File: src/rtl/inv_key_exp.sv
// Inverse AES key expansion: reconstructs round key N-1 from round key N, byte-serial, external S-box.
// Optional INV_KEY_RCON_TABLE_EN derives Rcon from the round port instead of the rcon port.
module inv_key_exp (
  input  logic       clk,
  input  logic       rst_n,
  input  logic [7:0] din,
  input  logic       enable_din,
  input  logic [7:0] rcon,
  input  logic [3:0] round,
  output logic [7:0] addr_out,
  output logic       enable_sbox,
  input  logic [7:0] sbox_in,
  input  logic       round_complete,
  output logic [7:0] dout,
  output logic       enable_out,
  output logic       busy
);

  // state | meaning
  // LOAD  | collect 16 key bytes (row-major) on enable_din
  // XOR   | columns 1..3 of the previous key from adjacent-column XOR
  // SBOX  | four RotWord lookups issued, results captured one cycle later
  // COL0  | column 0 from SubWord result and Rcon
  // WAIT  | hold the result until round_complete
  // OUT   | stream 16 bytes on dout
  typedef enum logic [2:0] {S_LOAD, S_XOR, S_SBOX, S_COL0, S_WAIT, S_OUT} state_t;

  state_t     state_q, state_d;
  logic [3:0] cnt_q, cnt_d;
  logic [7:0] key_q  [16];
  logic [7:0] key_d  [16];
  logic [7:0] prev_q [16];
  logic [7:0] prev_d [16];
  logic [7:0] sub_q  [4];
  logic [7:0] sub_d  [4];
  logic [7:0] addr_q, addr_d;
  logic [7:0] dout_q, dout_d;
  logic       en_sbox_q, en_sbox_d;
  logic       en_out_q, en_out_d;
  logic       busy_q, busy_d;
  logic [7:0] rcon_int;
  logic [1:0] nrow;

`ifdef INV_KEY_RCON_TABLE_EN
  logic unused_rcon;
  assign unused_rcon = ^rcon;

  always_comb begin
    rcon_int = 8'h00;
    case (round)
      4'd1:    rcon_int = 8'h01;
      4'd2:    rcon_int = 8'h02;
      4'd3:    rcon_int = 8'h04;
      4'd4:    rcon_int = 8'h08;
      4'd5:    rcon_int = 8'h10;
      4'd6:    rcon_int = 8'h20;
      4'd7:    rcon_int = 8'h40;
      4'd8:    rcon_int = 8'h80;
      4'd9:    rcon_int = 8'h1b;
      4'd10:   rcon_int = 8'h36;
      default: rcon_int = 8'h00;
    endcase
  end
`else
  logic unused_round;
  assign unused_round = ^round;
  assign rcon_int     = rcon;
`endif

  // Lookup k+1 targets word 3 of row (k+2) mod 4, giving the RotWord order.
  assign nrow = cnt_q[1:0] + 2'd2;

  always_comb begin
    state_d   = state_q;
    cnt_d     = cnt_q;
    key_d     = key_q;
    prev_d    = prev_q;
    sub_d     = sub_q;
    addr_d    = addr_q;
    dout_d    = dout_q;
    en_sbox_d = 1'b0;
    en_out_d  = 1'b0;
    unique case (state_q)
      S_LOAD: begin
        if (enable_din) begin
          key_d[cnt_q] = din;
          cnt_d        = cnt_q + 4'd1;
          if (cnt_q == 4'd15) state_d = S_XOR;
        end
      end
      S_XOR: begin
        for (int r = 0; r < 4; r++) begin
          for (int c = 1; c < 4; c++) begin
            prev_d[4*r+c] = key_q[4*r+c] ^ key_q[4*r+c-1];
          end
        end
        addr_d    = key_q[7] ^ key_q[6];
        en_sbox_d = 1'b1;
        cnt_d     = 4'd0;
        state_d   = S_SBOX;
      end
      S_SBOX: begin
        if (cnt_q != 4'd0) sub_d[cnt_q[1:0] - 2'd1] = sbox_in;
        if (cnt_q < 4'd3) begin
          en_sbox_d = 1'b1;
          addr_d    = prev_q[{nrow, 2'b11}];
        end
        if (cnt_q == 4'd4) begin
          cnt_d   = 4'd0;
          state_d = S_COL0;
        end else begin
          cnt_d = cnt_q + 4'd1;
        end
      end
      S_COL0: begin
        for (int r = 0; r < 4; r++) begin
          prev_d[4*r] = key_q[4*r] ^ sub_q[r];
        end
        prev_d[0] = key_q[0] ^ sub_q[0] ^ rcon_int;
        state_d   = S_WAIT;
      end
      S_WAIT: begin
        if (round_complete) begin
          en_out_d = 1'b1;
          dout_d   = prev_q[0];
          cnt_d    = 4'd0;
          state_d  = S_OUT;
        end
      end
      S_OUT: begin
        if (cnt_q == 4'd15) begin
          cnt_d   = 4'd0;
          state_d = S_LOAD;
        end else begin
          en_out_d = 1'b1;
          dout_d   = prev_q[cnt_q + 4'd1];
          cnt_d    = cnt_q + 4'd1;
        end
      end
      default: begin
        cnt_d   = 4'd0;
        state_d = S_LOAD;
      end
    endcase
    busy_d = (state_d != S_LOAD);
  end

  always_ff @(posedge clk or negedge rst_n) begin
    if (!rst_n) begin
      state_q   <= S_LOAD;
      cnt_q     <= 4'd0;
      addr_q    <= 8'h00;
      dout_q    <= 8'h00;
      en_sbox_q <= 1'b0;
      en_out_q  <= 1'b0;
      busy_q    <= 1'b0;
    end else begin
      state_q   <= state_d;
      cnt_q     <= cnt_d;
      addr_q    <= addr_d;
      dout_q    <= dout_d;
      en_sbox_q <= en_sbox_d;
      en_out_q  <= en_out_d;
      busy_q    <= busy_d;
    end
  end

  // Key storage carries no reset; a reset restarts the load counter instead.
  always_ff @(posedge clk) begin
    key_q  <= key_d;
    prev_q <= prev_d;
    sub_q  <= sub_d;
  end

  assign addr_out    = addr_q;
  assign enable_sbox = en_sbox_q;
  assign dout        = dout_q;
  assign enable_out  = en_out_q;
  assign busy        = busy_q;

endmodule
File: config.mk
export PLATFORM = asap7
export DESIGN_NAME = inv_key_exp
export DESIGN_NICKNAME = d
export VERILOG_FILES = /design/src/rtl/inv_key_exp.sv
export SDC_FILE = /design/constraint.sdc
export NUM_CORES = 1
export LEC_CHECK = 0
export ABC_AREA = 1
export BUFFER_PORTS_ARGS = -buffer_cell BUFx4_ASAP7_75t_R
export CAP_MARGIN = 20
export CELL_PAD_IN_SITES_DETAIL_PLACEMENT = 0
export CELL_PAD_IN_SITES_GLOBAL_PLACEMENT = 1
export CORE_MARGIN = 1
export CORE_UTILIZATION = 30
export CORNER = TC
export CTS_BUF_LIST = BUFx4_ASAP7_75t_R
export CTS_CLUSTER_DIAMETER = 25
export DETAILED_ROUTE_END_ITERATION = 10
export HOLD_SLACK_MARGIN = 3.0
export PLACE_DENSITY_LB_ADDON = 0.1
export REMOVE_ABC_BUFFERS = 1
export SYNTH_ARGS = -nofsm -noshare
export SYNTH_HDL_FRONTEND = slang
export SYNTH_SLANG_ARGS = --single-unit
File: constraint.sdc
# times in ps, capacitances in fF
create_clock -name clk -period 320 [get_ports clk]
set_input_delay 32 -clock clk [delete_from_list [all_inputs] [get_ports clk]]
set_output_delay 32 -clock clk [all_outputs]
set_load 2 [all_outputs]
* After elaboration in Yosys (flattened, before gate mapping)
Cells that the tools add are included.
** Storage, ports and cells
- Bits in registers :: 314
- Input port bits :: 32
- Output and inout port bits :: 19
- Word-level logic and storage cells :: 131
** Cells by class
- $add $sub $neg :: 3
- Order comparisons :: 7
- Equal/unequal tests :: 11
- Multiplexer cells :: 33
- Bitwise gates (word level) :: 22
- Reductions and logical operators :: 12
** Operators by type and width (count)
- $xor A8 B8 Y8 :: 17
- $bwmux W128 :: 1
- $mux W8 :: 9
- $bmux W8 S4 :: 2
- $bwmux W32 :: 1
- $demux W8 S4 :: 1
- $pmux W8 S2 :: 2
- $pmux W4 S5 :: 1
- $pmux W3 S6 :: 1
- $demux W8 S2 :: 1
- $mux W4 :: 4
- $ge A5 B5 Y1 const B :: 3
- $mux W3 :: 5
- $not A4 Y5 :: 3
- $ne A2 B2 Y1 const B :: 4
- $eq A3 B2 Y1 const B :: 2
- $eq A3 B3 Y1 const B :: 2
- $reduce_and A2 Y1 :: 3
- $reduce_and A3 Y1 :: 2
- $lt A5 B1 Y1 const B :: 1
- $add A4 B1 Y4 const B :: 1
- $eq A4 B3 Y1 const B :: 1
- $eq A4 B4 Y1 const B :: 1
- $lt A4 B2 Y1 const B :: 1
- other kinds (14) :: 19

* Depth between registers and ports, before layout
Gate-level depths: netlist (run 1).
- Depth after elaboration :: 7
- Depth in mapped cells :: 10
- Depth with buffers taken out :: 8

* Worst setup path before layout (run 1)
OpenSTA, ideal clock, no wires.
- Path type :: register -> register
- Start point :: register state_q[0]
- End point :: register addr_q[5] (netlist: addr_out[5])
- Library setup time :: 28.1 ps
- Data arrival time :: 267.6 ps
- Required time :: 291.9 ps
- Slack :: 24.3 ps
- Cell stages (with the launch flop) :: 9
- Buffers on the path :: 0
- Clock period less this slack :: 295.7 ps
- Cells stage by stage :: DFFASRHQNx1 -> NAND2x2 -> NOR2x1 -> INVx2 -> OA21x2 -> NOR2x1 -> INVx1 -> NAND2x1 -> OAI21x1
** Between the ends
- Longest elaborated chain between the ends :: 3
- Elaborated cells between the ends (all ways) :: 6
- Those cells by class :: eq/ne: 3; mux: 1; reduce/logical: 2
** Ends and longest elaborated chain
- start, declared :: line 28 : state_t state_q, state_d;
- start signal, assigned :: line 158 : state_q <= state_d;
- $eq A3 B2 Y1 / $eq A3 B1 Y1 (equally long branches) :: line 83 : unique case (state_q)
- $ne A2 B2 Y1 (no line) / $reduce_bool A2 Y1 (equally long branches)
- $reduce_and A2 Y1 (no line)
- end signal, assigned :: line 160 : addr_q <= addr_d;
- end, declared :: line 36 : logic [7:0] addr_q, addr_d;
Several ways; a longest one is shown, not always the timed one.
A chain may end at the register's enable or synchronous reset.

* Worst setup path after layout (run 1)
- Start point :: register cnt_q[1]
- End point :: register dout_q[4] (netlist: dout[4])
** Between the ends
- Longest elaborated chain between the ends :: 7
- Elaborated cells between the ends (all ways) :: 10
- Those cells by class :: add/sub: 1; eq/ne: 2; mux: 5; bitwise: 1; reduce/logical: 1
** Ends and longest elaborated chain
- start, declared :: line 29 : logic [3:0] cnt_q, cnt_d;
- start signal, assigned :: line 159 : cnt_q <= cnt_d;
- $add A4 B1 Y4 :: line 136 : dout_d = prev_q[cnt_q + 4'd1];
- $not A4 Y5 (not written as such) :: line 136
- $bmux W8 S4 :: line 136
- $mux W8 (not written as such) (2 in a row) :: line 136
- $mux W8 :: line 131 : if (cnt_q == 4'd15) begin
- $pmux W8 S2 :: line 83
- end signal, assigned :: line 161 : dout_q <= dout_d;
- end, declared :: line 37 : logic [7:0] dout_q, dout_d;
Several ways; a longest one is shown, not always the timed one. The select of a mux whose other input is x is not followed.

==> metrics.cfg, run 1 <==
[synthesis]
ys_seq_area_frac=0.439
syn-instance-count=1474
syn_area_um2=214
syn_avg_cell_area_um2=0.145
ys_warn_count=1
ys_types=33
synth-seq-cells=314

[layout]
diodes=0
synthToLayoutAreaGrowth_pct=12.9
design_area_um2=241
multiInputGateArea_um2=110
layout_commonest_cell=DFFHQNx1
nNetsFinal=1677
n_fill_cell=3378
drive_above_1_share=0.327
final_cell_mix=DFFHQNx1 (288), NOR2x1 (236), AO21x1 (201)
final-seq-area_um2=93.8

[critical_path]
startpoint=cnt_q[1]$_DFFE_PN0P_
crit_required_ps=403
path_buf_inv=3
critical_path_class=reg2reg
crit_family=buffers and inverters
cp_max_fo=15
critPathCaptureType=flop
crit_path_cell_trace=BUFx3, INVx2, NAND2x1, BUFx6f, OAI22x1, NOR3x1, OAI21x1, OAI21x1, NAND2x1
r2r_start=cnt_q[1]$_DFFE_PN0P_
slowest_delay_ps=75
cp_slowest_cell=DFFASRHQNx1
cp.arrival_ps=394
cp-start-kind=flop

[clock_network]
h-tree-depth=2
insertion_delay_ps=105
cts_tree=done
cts_sinks=314
cts_root_buf=BUFx4
clockBufferDepth=3
path_clk_slew_ps=19
cts_buffers=58

[timing]
clock_skew_ps=8.27
fmax_mhz=3220
rsz0062_at_grt=no
period_share=0.971
maxSlewHeadroom=0.512
drv_slew=0
fin_tns_setup_ps=0
whs_ps=11.5
setup_viol=0
period_minus_slack_ps=311
hold_violations=0
tightestPinTransition_ps=156

[routing]
detail_route.wirelength_mm=5.46
firstDrtPassIters=4
vias=13200
wire_per_inst_um=2.82
drc=0
viasPerCell=6.85
drt_iter0_markers=219
ant_nets=0

[pwr]
vdd_drop_max_v=0.00623
seqPwrFrac=0.400
finalPower_uw=6970
leakagePower_uw=0.194
p_int_uw=4480
powerDensity_nw_per_um2=28900
comb_power_share=0.464
p_clk_frac=0.136
p_sw_frac=0.357
p_sw_uw=2490

[placement]
io_buffers=46
dpl.hpwl_mm=3.68
placed_area_um2=227
place_congestion=0.571

[job]
drv_cap=0

[global_route]
grt-ovfl-total=0
grt_pass1_vias=12000
grt_max_degree=67
grt_pass1_wl_mm=7.74
grt_usage=0.0790

[floorplanning]
row_count=98
die_h_um=28.7
die_x_um=28.7
core_um2=704
dieArea_um2=823
ios=51
start_util=0.303

[run_status]
status=complete, no violations

[worst_hold_path]
hp-class=in2async

==> cells in the mapped netlist <==
cell type    instances  area share
AND2x2              17      0.0070
AND3x1               3      0.0012
AND4x1               1     0.00048
AND5x1               3      0.0016
AO21x1             201       0.082
AOI211x1             1     0.00082
AOI21x1             17      0.0093
AOI22x1              1     0.00068
BUFx12f              1      0.0012
BUFx2               59       0.020
BUFx3               12      0.0049
BUFx4f               2      0.0011
BUFx6f              14      0.0096
DFFASRHQNx1         26       0.046
DFFHQNx1           288        0.39
INVx1               40      0.0082
INVx2                3     0.00082
INVx3                2     0.00068
INVx5                1     0.00048
NAND2x1            129       0.053
NAND2x2              4      0.0027
NAND3x1              2      0.0015
NOR2x1             236       0.097
NOR2x2               8      0.0055
NOR3x1              26       0.020
OA21x2              98       0.047
OA22x2               4      0.0027
OAI21x1             54       0.029
OAI22x1             56       0.038
OR3x1               25       0.010
OR3x2                1     0.00048
TIEHIx1              1     0.00020
XOR2x2             138        0.10
==> through the flow <==
step | util | cells | worst slack, ps
3_5_place_dp | 0.322 | 1768 | 11.1
4_1_cts | 0.342 | 1926 | 6.69
3_3_place_gp | 0.322 | 1768 | 12.4
2_1_floorplan | - | 1411 | -677
5_1_grt | 0.342 | 1932 | 1.93
6_report | 0.342 | 1932 | 9.26
==> state kept, by name, summed over array words and instances (netlist names) <==
signal	flops
key_q	128
prev_q	128
sub_q	32
addr_out	8
dout	8
cnt_q	4
state_q	3
busy	1
enable_out	1
enable_sbox	1
==> worst register-to-register path, stage by stage (launching register included) <==
cell and delay [ps]:
DFFASRHQNx1 75, BUFx3 36, INVx2 18, NAND2x1 22, BUFx6f 32, OAI22x1 32, NOR3x1 20, OAI21x1 25
OAI21x1 17, NAND2x1 13
==> per-layer routing <==
metal / global-route usage / up-vias / routed length, um
M5: 0.0160 / 4 / 126
M6: 0 / 0 / 3
M3: 0.156 / 372 / 2590
M2: 0.193 / 7539 / 2470
M4: 0.0195 / 106 / 267
M7: 0 / - / 0
M1: - / 5204 / -
==> final timing paths <==
kind                       cells after the start                      end  slack [ps]
min                                            5  addr_out[2]$_DFFE_PN0P_          11
max                                            9      dout[4]$_DFFE_PN0P_           9
min in group clk                               5    prev_q[127]$_DFFE_PP_          16
max in group asynchronous                      5      dout[4]$_DFFE_PN0P_         262
max reg2reg                                    9      dout[4]$_DFFE_PN0P_           9
min reg2reg                                    2    prev_q[102]$_DFFE_PP_          66
==> timing repair <==
| action | in CTS | in global routing |
|---|---|---|
| setup buffers | 0 | 2 |
| hold buffers | 57 | 4 |
| endpoints found under the setup margin | 0 | 7 |
| endpoints found under the hold margin | 197 | 5 |
| resized for setup | 0 | 1 |
==> power by group through the flow <==
| stage | logic, uW | registers [uW] | clock network (uW) |
|---|---|---|---|
| final | 3240 | 2790 | 948 |
| after global routing | 3400 | 2830 | 1020 |
| after CTS | 3250 | 2800 | 970 |
| after detailed placement | 3220 | 2840 | 0 |
| after global placement | 3210 | 2840 | 0 |
| after floorplan | 2650 | 2780 | 0 |
==> cells by family after synthesis <==
family	count (synthesis)	share of synthesized area
and+or+nand+nor	455	0.200
DFF	314	0.439
AOI/OAI and AO/OA	432	0.210
xor gates and xnor gates	138	0.104
other	1	0.000205
buffers and inverters	134	0.0471
==> layout make-up <==
class,instances,share of cell area
clock inverter,9,0.00218
tie,26,0.00471
multi-input combinational,1025,0.455
sequential,314,0.389
tap,246,0.0297
inverter,46,0.00907
timing repair buffer,174,0.0715
clock buffer,92,0.0389
Power figures use the tool's default switching activity.
==> inputs of run 2 (changes only) <==
--- a/config.mk
+++ b/config.mk
@@ -8,9 +8,8 @@
 export ABC_AREA = 1
 export BUFFER_PORTS_ARGS = -buffer_cell BUFx4_ASAP7_75t_R
 export CAP_MARGIN = 20
-export CELL_PAD_IN_SITES_DETAIL_PLACEMENT = 0
-export CELL_PAD_IN_SITES_GLOBAL_PLACEMENT = 1
-export CORE_MARGIN = 1
+export CELL_PAD_IN_SITES_DETAIL_PLACEMENT = 2
+export CELL_PAD_IN_SITES_GLOBAL_PLACEMENT = 2
 export CORE_UTILIZATION = 30
 export CORNER = TC
 export CTS_BUF_LIST = BUFx4_ASAP7_75t_R
==> run 2 against run 1 <==
Final area decreased by 0.64%; sequential power about the same; setup slack got worse by 7.6 ps; sequential cell count unchanged; largest cell class unchanged; largest power group unchanged.
==> metrics.cfg, run 2 (synthesis gave the netlist of run 1 again) <==
[run_status]
status=complete, no violations

[layout]
diodes=0  ; unchanged
drive_above_1_share=0.324  ; -0.00361
synthToLayoutAreaGrowth_pct=12.2
final_cell_mix=DFFHQNx1 (288), NOR2x1 (236), AO21x1 (201)
layout_commonest_cell=DFFHQNx1
nNetsFinal=1661  ; -0.95%
reg_top3=key_q: 128 flops, prev_q: 128 flops, sub_q: 32 flops
fin_util=0.340  ; -0.00219

[clock_network]
ctsResizeCount=0  ; unchanged
cts_root_buf=BUFx4
path_clk_slew_ps=18  ; about the same
insertion_delay_ps=104  ; about the same
clockBufferDepth=3  ; unchanged
h-tree-depth=2  ; unchanged
cts_sinks=314  ; unchanged
cts_buffers=58  ; unchanged
cts_tree=done

[global_route]
grt-ovfl-total=0  ; unchanged
grt_max_degree=121  ; +81%
grt_pass1_wl_mm=8.18  ; +5.7%
grt_pass1_vias=12900  ; +6.9%
grt_usage=0.0826  ; +0.00362

[critical_path]
cp-start-kind=flop
critPathCaptureType=flop
cp_max_fo=120  ; +105
critical_path_class=reg2reg
cp.arrival_ps=408  ; +14 ps
crit_required_ps=410  ; +6 ps

[pwr]
comb_power_share=0.459  ; -0.005
p_sw_uw=2510  ; +0.90%
p_int_uw=4480  ; about the same
vdd_drop_max_v=0.00604  ; -3.0%
p_clk_frac=0.141  ; +0.005
p_sw_frac=0.359  ; +0.00192
seqPwrFrac=0.399  ; about the same
leakagePower_uw=0.190  ; -2.2%
finalPower_uw=7000  ; +0.36%
powerDensity_nw_per_um2=29200  ; +1.0%

[job]
drv_cap=0  ; unchanged

[timing]
period_share=0.995  ; +0.0239
tightestPinTransition_ps=171  ; +14.9 ps
worst_slack_ps=1.62  ; -7.64 ps
maxSlewHeadroom=0.466  ; -0.0464
period_minus_slack_ps=318  ; +7.64 ps
setup_viol=0  ; unchanged
hold_violations=0  ; unchanged
rsz0062_at_grt=yes
fmax_mhz=3140  ; -2.4%
drv_slew=0  ; unchanged
clock_skew_ps=7.38  ; -0.892 ps

[placement]
place_congestion=0.563  ; -1.5%
pre_cts_ws_ps=12.1  ; +0.963 ps
io_buffers=46  ; unchanged
dpl.hpwl_mm=3.81  ; +3.7%

[floorplanning]
ios=51  ; unchanged
die_x_um=28.7  ; unchanged
row_count=98  ; unchanged
core_um2=704  ; unchanged
die_h_um=28.7  ; unchanged
start_util=0.303  ; unchanged
dieArea_um2=823  ; unchanged

[routing]
drt_iter0_markers=196  ; -11%
viasPerCell=6.95  ; +1.5%
detail_route.wirelength_mm=5.66  ; +3.8%
ant_nets=0  ; unchanged
drc=0  ; unchanged
wire_per_inst_um=2.94  ; +4.3%
vias=13400  ; +1.0%
firstDrtPassIters=3  ; -1

[worst_hold_path]
hp-class=in2reg

-- run 2: changes by cell type in the layout (fill, tap and decap cells not counted), sizes merged --
cell | previous run | this run
BUF | 266 | 255
INV | 55 | 57
-- run 2: per-stage QoR --
stage                     instance area, um^2  hold slack, ps  cells  setup TNS (ps)
after floorplan                           207            10.8   1411          -85925
after global placement                    225            48.3   1759               0
after detailed placement                  225            48.0   1759               0
after CTS                                 240            4.27   1922               0
after global routing                      240            3.75   1923           -5.27
final                                     240            11.9   1923               0
-- run 2: what timing repair did --
action,4_1_cts,5_1_grt
setup buffers,0,0
hold buffers,55,1
setup endpoints to repair,0,6
hold endpoints to repair,198,3
-- run 2: final cells by class --
class | instances | area (um^2)
tap | 246 | 7.17
timing repair buffer | 158 | 15.1
sequential | 314 | 93.8
tie | 26 | 1.14
multi-input combinational | 1025 | 110
clock buffer | 97 | 9.90
clock inverter | 11 | 0.642
fill | 3830 | 465
inverter | 46 | 2.19
-- run 2: worst paths after layout --
path	endpoint	cells past startpoint	slack (ps)	startpoint
max reg2reg	prev_q[10]$_DFFE_PP_	5	2	state_q[1]$_DFF_PN0_
min reg2reg	addr_out[1]$_DFFE_PN0P_	1	58	addr_out[1]$_DFFE_PN0P_
min	sub_q[18]$_DFFE_PP_	4	12	sbox_in[2]
max	prev_q[10]$_DFFE_PP_	5	2	state_q[1]$_DFF_PN0_
min in group asynchronous	enable_sbox$_DFF_PN0_	5	16	rst_n
max in group asynchronous	dout[3]$_DFFE_PN0P_	5	266	rst_n
-- run 2: power by group through the flow --
| stage | logic, uW | registers (uW) | clock network, uW |
|---|---|---|---|
| 6_report | 3220 | 2790 | 989 |
| 4_1_cts | 3240 | 2810 | 1010 |
| 3_3_place_gp | 3190 | 2850 | 0 |
| 5_1_grt | 3380 | 2840 | 1060 |
| 2_1_floorplan | 2650 | 2780 | 0 |
| 3_5_place_dp | 3210 | 2850 | 0 |
-- run 2: per-layer routing --
| metal | vias up | wire [um] | GRT usage |
|---|---|---|---|
| M1 | 5179 | - | - |
| M2 | 7763 | 2570 | 0.200 |
| M3 | 300 | 2750 | 0.169 |
| M4 | 115 | 216 | 0.0159 |
| M5 | 0 | 124 | 0.0160 |
| M6 | 0 | 0 | 0 |
| M7 | - | 0 | 0 |
-- run 2: worst max-delay path, cell delays in order (launching register included) --
cell and delay [ps]:
DFFASRHQNx1 71, INVx1 30, OR3x1 48, BUFx24 41, NAND2x1 34, OA21x2 27
==> inputs of run 3 (changes only) <==
--- a/config.mk
+++ b/config.mk
@@ -17,7 +17,6 @@
 export DETAILED_ROUTE_END_ITERATION = 10
 export HOLD_SLACK_MARGIN = 3.0
 export PLACE_DENSITY_LB_ADDON = 0.1
-export REMOVE_ABC_BUFFERS = 1
 export SYNTH_ARGS = -nofsm -noshare
 export SYNTH_HDL_FRONTEND = slang
 export SYNTH_SLANG_ARGS = --single-unit
==> run 3 against run 2 <==
The flow now finishes with violations (negative setup slack); wire length is 1.6% lower; fmax is 13% lower; core utilization is 0.31 points higher; non-clock buffer count is 12 higher; register-to-register slack worse by 48 ps; count of clock-buffer cells in the layout is 4 lower; sequential share of layout area is 0.36 points lower; sequential cell count stayed put; sequential power hardly changed; critical path depth stayed put; clock power is 2.1% lower.
==> metrics.cfg, run 3 (synthesis gave the netlist of run 1 again) <==
[timing]
period_minus_slack_ps=367  ; +48.3 ps
worst_slack_ps=-46.6  ; -48.3 ps
period_share=1.15  ; +0.151
clock_skew_ps=7.98  ; +0.602 ps
whs_ps=8.68  ; -3.19 ps
drv_slew=0  ; unchanged
hold_violations=0  ; unchanged
fmax_mhz=2730  ; -13%
setup_viol=25  ; +25
rsz0062_at_grt=yes
tightestPinTransition_ps=277  ; +106 ps
maxSlewHeadroom=0.133  ; -0.333

[routing]
drc=0  ; unchanged
detail_route.wirelength_mm=5.57  ; -1.6%
drt_iter0_markers=193  ; -1.5%
vias=13200  ; -0.97%
wl_m3_mm=2.68  ; -2.3%
viasPerCell=6.84  ; -1.5%
ant_nets=0  ; unchanged
wire_per_inst_um=2.88  ; -2.2%
firstDrtPassIters=4  ; +1
wl_m2_mm=2.56  ; -0.51%
wl_m4_um=204  ; -5.6%

[floorplanning]
dieArea_um2=823  ; unchanged
row_count=98  ; unchanged
die_x_um=28.7  ; unchanged
core_um2=704  ; unchanged
start_util=0.303  ; unchanged
ios=51  ; unchanged
die_h_um=28.7  ; unchanged

[clock_network]
cts_tree=done
h-tree-depth=2  ; unchanged
cts_root_buf=BUFx4
insertion_delay_ps=105  ; about the same
cts_sinks=314  ; unchanged
clockBufferDepth=3  ; unchanged
cts_buffers=58  ; unchanged
path_clk_slew_ps=19  ; about the same

[global_route]
grt_pass1_wl_mm=7.97  ; -2.5%
grt_usage=0.0805  ; -0.00214
grt_pass1_vias=12600  ; -2.0%
grt-ovfl-total=0  ; unchanged
grt_max_degree=85  ; -30%

[critical_path]
critical_path_class=reg2reg
critPathCaptureType=flop
crit_required_ps=408  ; about the same
crit_family=simple AND/OR/NAND/NOR gates
cp-start-kind=flop
worst-r2r-setup-slack_ps=-47  ; -48 ps
slowest_delay_ps=77  ; +6 ps
cp.arrival_ps=455  ; +47 ps
path_buf_inv=2  ; unchanged
cp_max_fo=84  ; -30%
cp_slowest_cell=DFFASRHQNx1
crit_path_cell_trace=INVx2, OR3x2, BUFx24, NAND2x2, OA21x2

[layout]
diodes=0  ; unchanged
final_cell_mix=DFFHQNx1 (288), NOR2x1 (235), AO21x1 (200)
synthToLayoutAreaGrowth_pct=13.2
fin_util=0.343  ; +0.00315
n_fill_cell=3851  ; +0.55%
layout_commonest_cell=DFFHQNx1
drive_above_1_share=0.337  ; +0.0129
reg_top3=key_q: 128 flops, prev_q: 128 flops, sub_q: 32 flops
nNetsFinal=1673  ; +0.72%

[pwr]
seqPwrFrac=0.398  ; about the same
powerDensity_nw_per_um2=29100  ; -0.20%
p_clk_frac=0.137  ; -0.004
p_sw_frac=0.359  ; +0.000367
vdd_drop_max_v=0.00668  ; +11%
comb_power_share=0.465  ; +0.006
p_int_uw=4510  ; +0.66%
p_sw_uw=2530  ; +0.82%
leakagePower_uw=0.194  ; +2.1%

[placement]
dpl.hpwl_mm=3.81  ; -0.12%
io_buffers=46  ; unchanged
place_congestion=0.547  ; -2.7%

[job]
drv_cap=0  ; unchanged

[run_status]
violations=negative setup slack
status=finished with violations

[worst_hold_path]
hp-class=in2reg

run 3: changes by cell type in the layout (fill, tap and decap cells not counted), sizes merged:
cell,before,now
BUF,255,263
INV,57,59
run 3: worst min-delay path: cells and delay by family:
family,cells,cell delay (ps)
buffers and inverters,3,68
AO/OA/AOI/OAI,1,26
run 3: area by class of cell:
type | instances | area, um^2 | area share
clock buffers | 93 | 9.49 | 0.0392
clock inverters | 13 | 0.758 | 0.00313
inverters | 46 | 2.22 | 0.00916
multi-input cells | 1025 | 110 | 0.457
flip-flops and latches | 314 | 93.8 | 0.388
well taps | 246 | 7.17 | 0.0297
tie cells | 26 | 1.14 | 0.00470
repair buffers | 170 | 16.8 | 0.0696
run 3: power by group through the flow:
stage / Clock (uW) / Combinational, uW / Sequential, uW
2_1_floorplan: 0 / 2820 / 2740
3_3_place_gp: 0 / 3170 / 2860
3_5_place_dp: 0 / 3200 / 2860
4_1_cts: 993 / 3230 / 2810
5_1_grt: 1040 / 3440 / 2850
6_report: 968 / 3270 / 2810
run 3: what timing repair did:
item,CTS,global route
setup buffers,0,10
endpoints found under the setup margin,0,47
resized for setup,0,18
hold buffers,57,3
endpoints found under the hold margin,200,3
run 3: worst paths after layout:
path,end,start,cells past startpoint
worst max-delay path,prev_q[55]$_DFFE_PP_,state_q[1]$_DFF_PN0_,5
worst min-delay path,sub_q[12]$_DFFE_PP_,sbox_in[4],4
worst max register to register,prev_q[55]$_DFFE_PP_,state_q[1]$_DFF_PN0_,5
worst min register to register,addr_out[1]$_DFFE_PN0P_,addr_out[1]$_DFFE_PN0P_,1
max in group asynchronous,addr_out[6]$_DFFE_PN0P_,rst_n,5
min in group asynchronous,dout[4]$_DFFE_PN0P_,rst_n,5
run 3: stage by stage:
step | instance area, um^2 | power, uW | setup WS, ps | TNS (ps) | instances
after global routing | 242 | 7330 | -38.3 | -590 | 1933
after floorplan | 215 | 5560 | 24.3 | 0 | 1499
final | 242 | 7050 | -46.6 | -669 | 1933
after CTS | 240 | 7040 | 5.90 | 0 | 1917
after detailed placement | 225 | 6050 | 5.01 | 0 | 1754
after global placement | 225 | 6030 | 7.78 | 0 | 1754
run 3: layer usage:
metal / part of all wire / vias to the layer above / global-route usage
M3: 0.48 / 299 / 0.162
M6: 0 / 0 / 0
M2: 0.46 / 7623 / 0.196
M1: - / 5201 / -
M5: 0.021 / 0 / 0.0160
M4: 0.037 / 104 / 0.0172
M7: 0 / - / 0
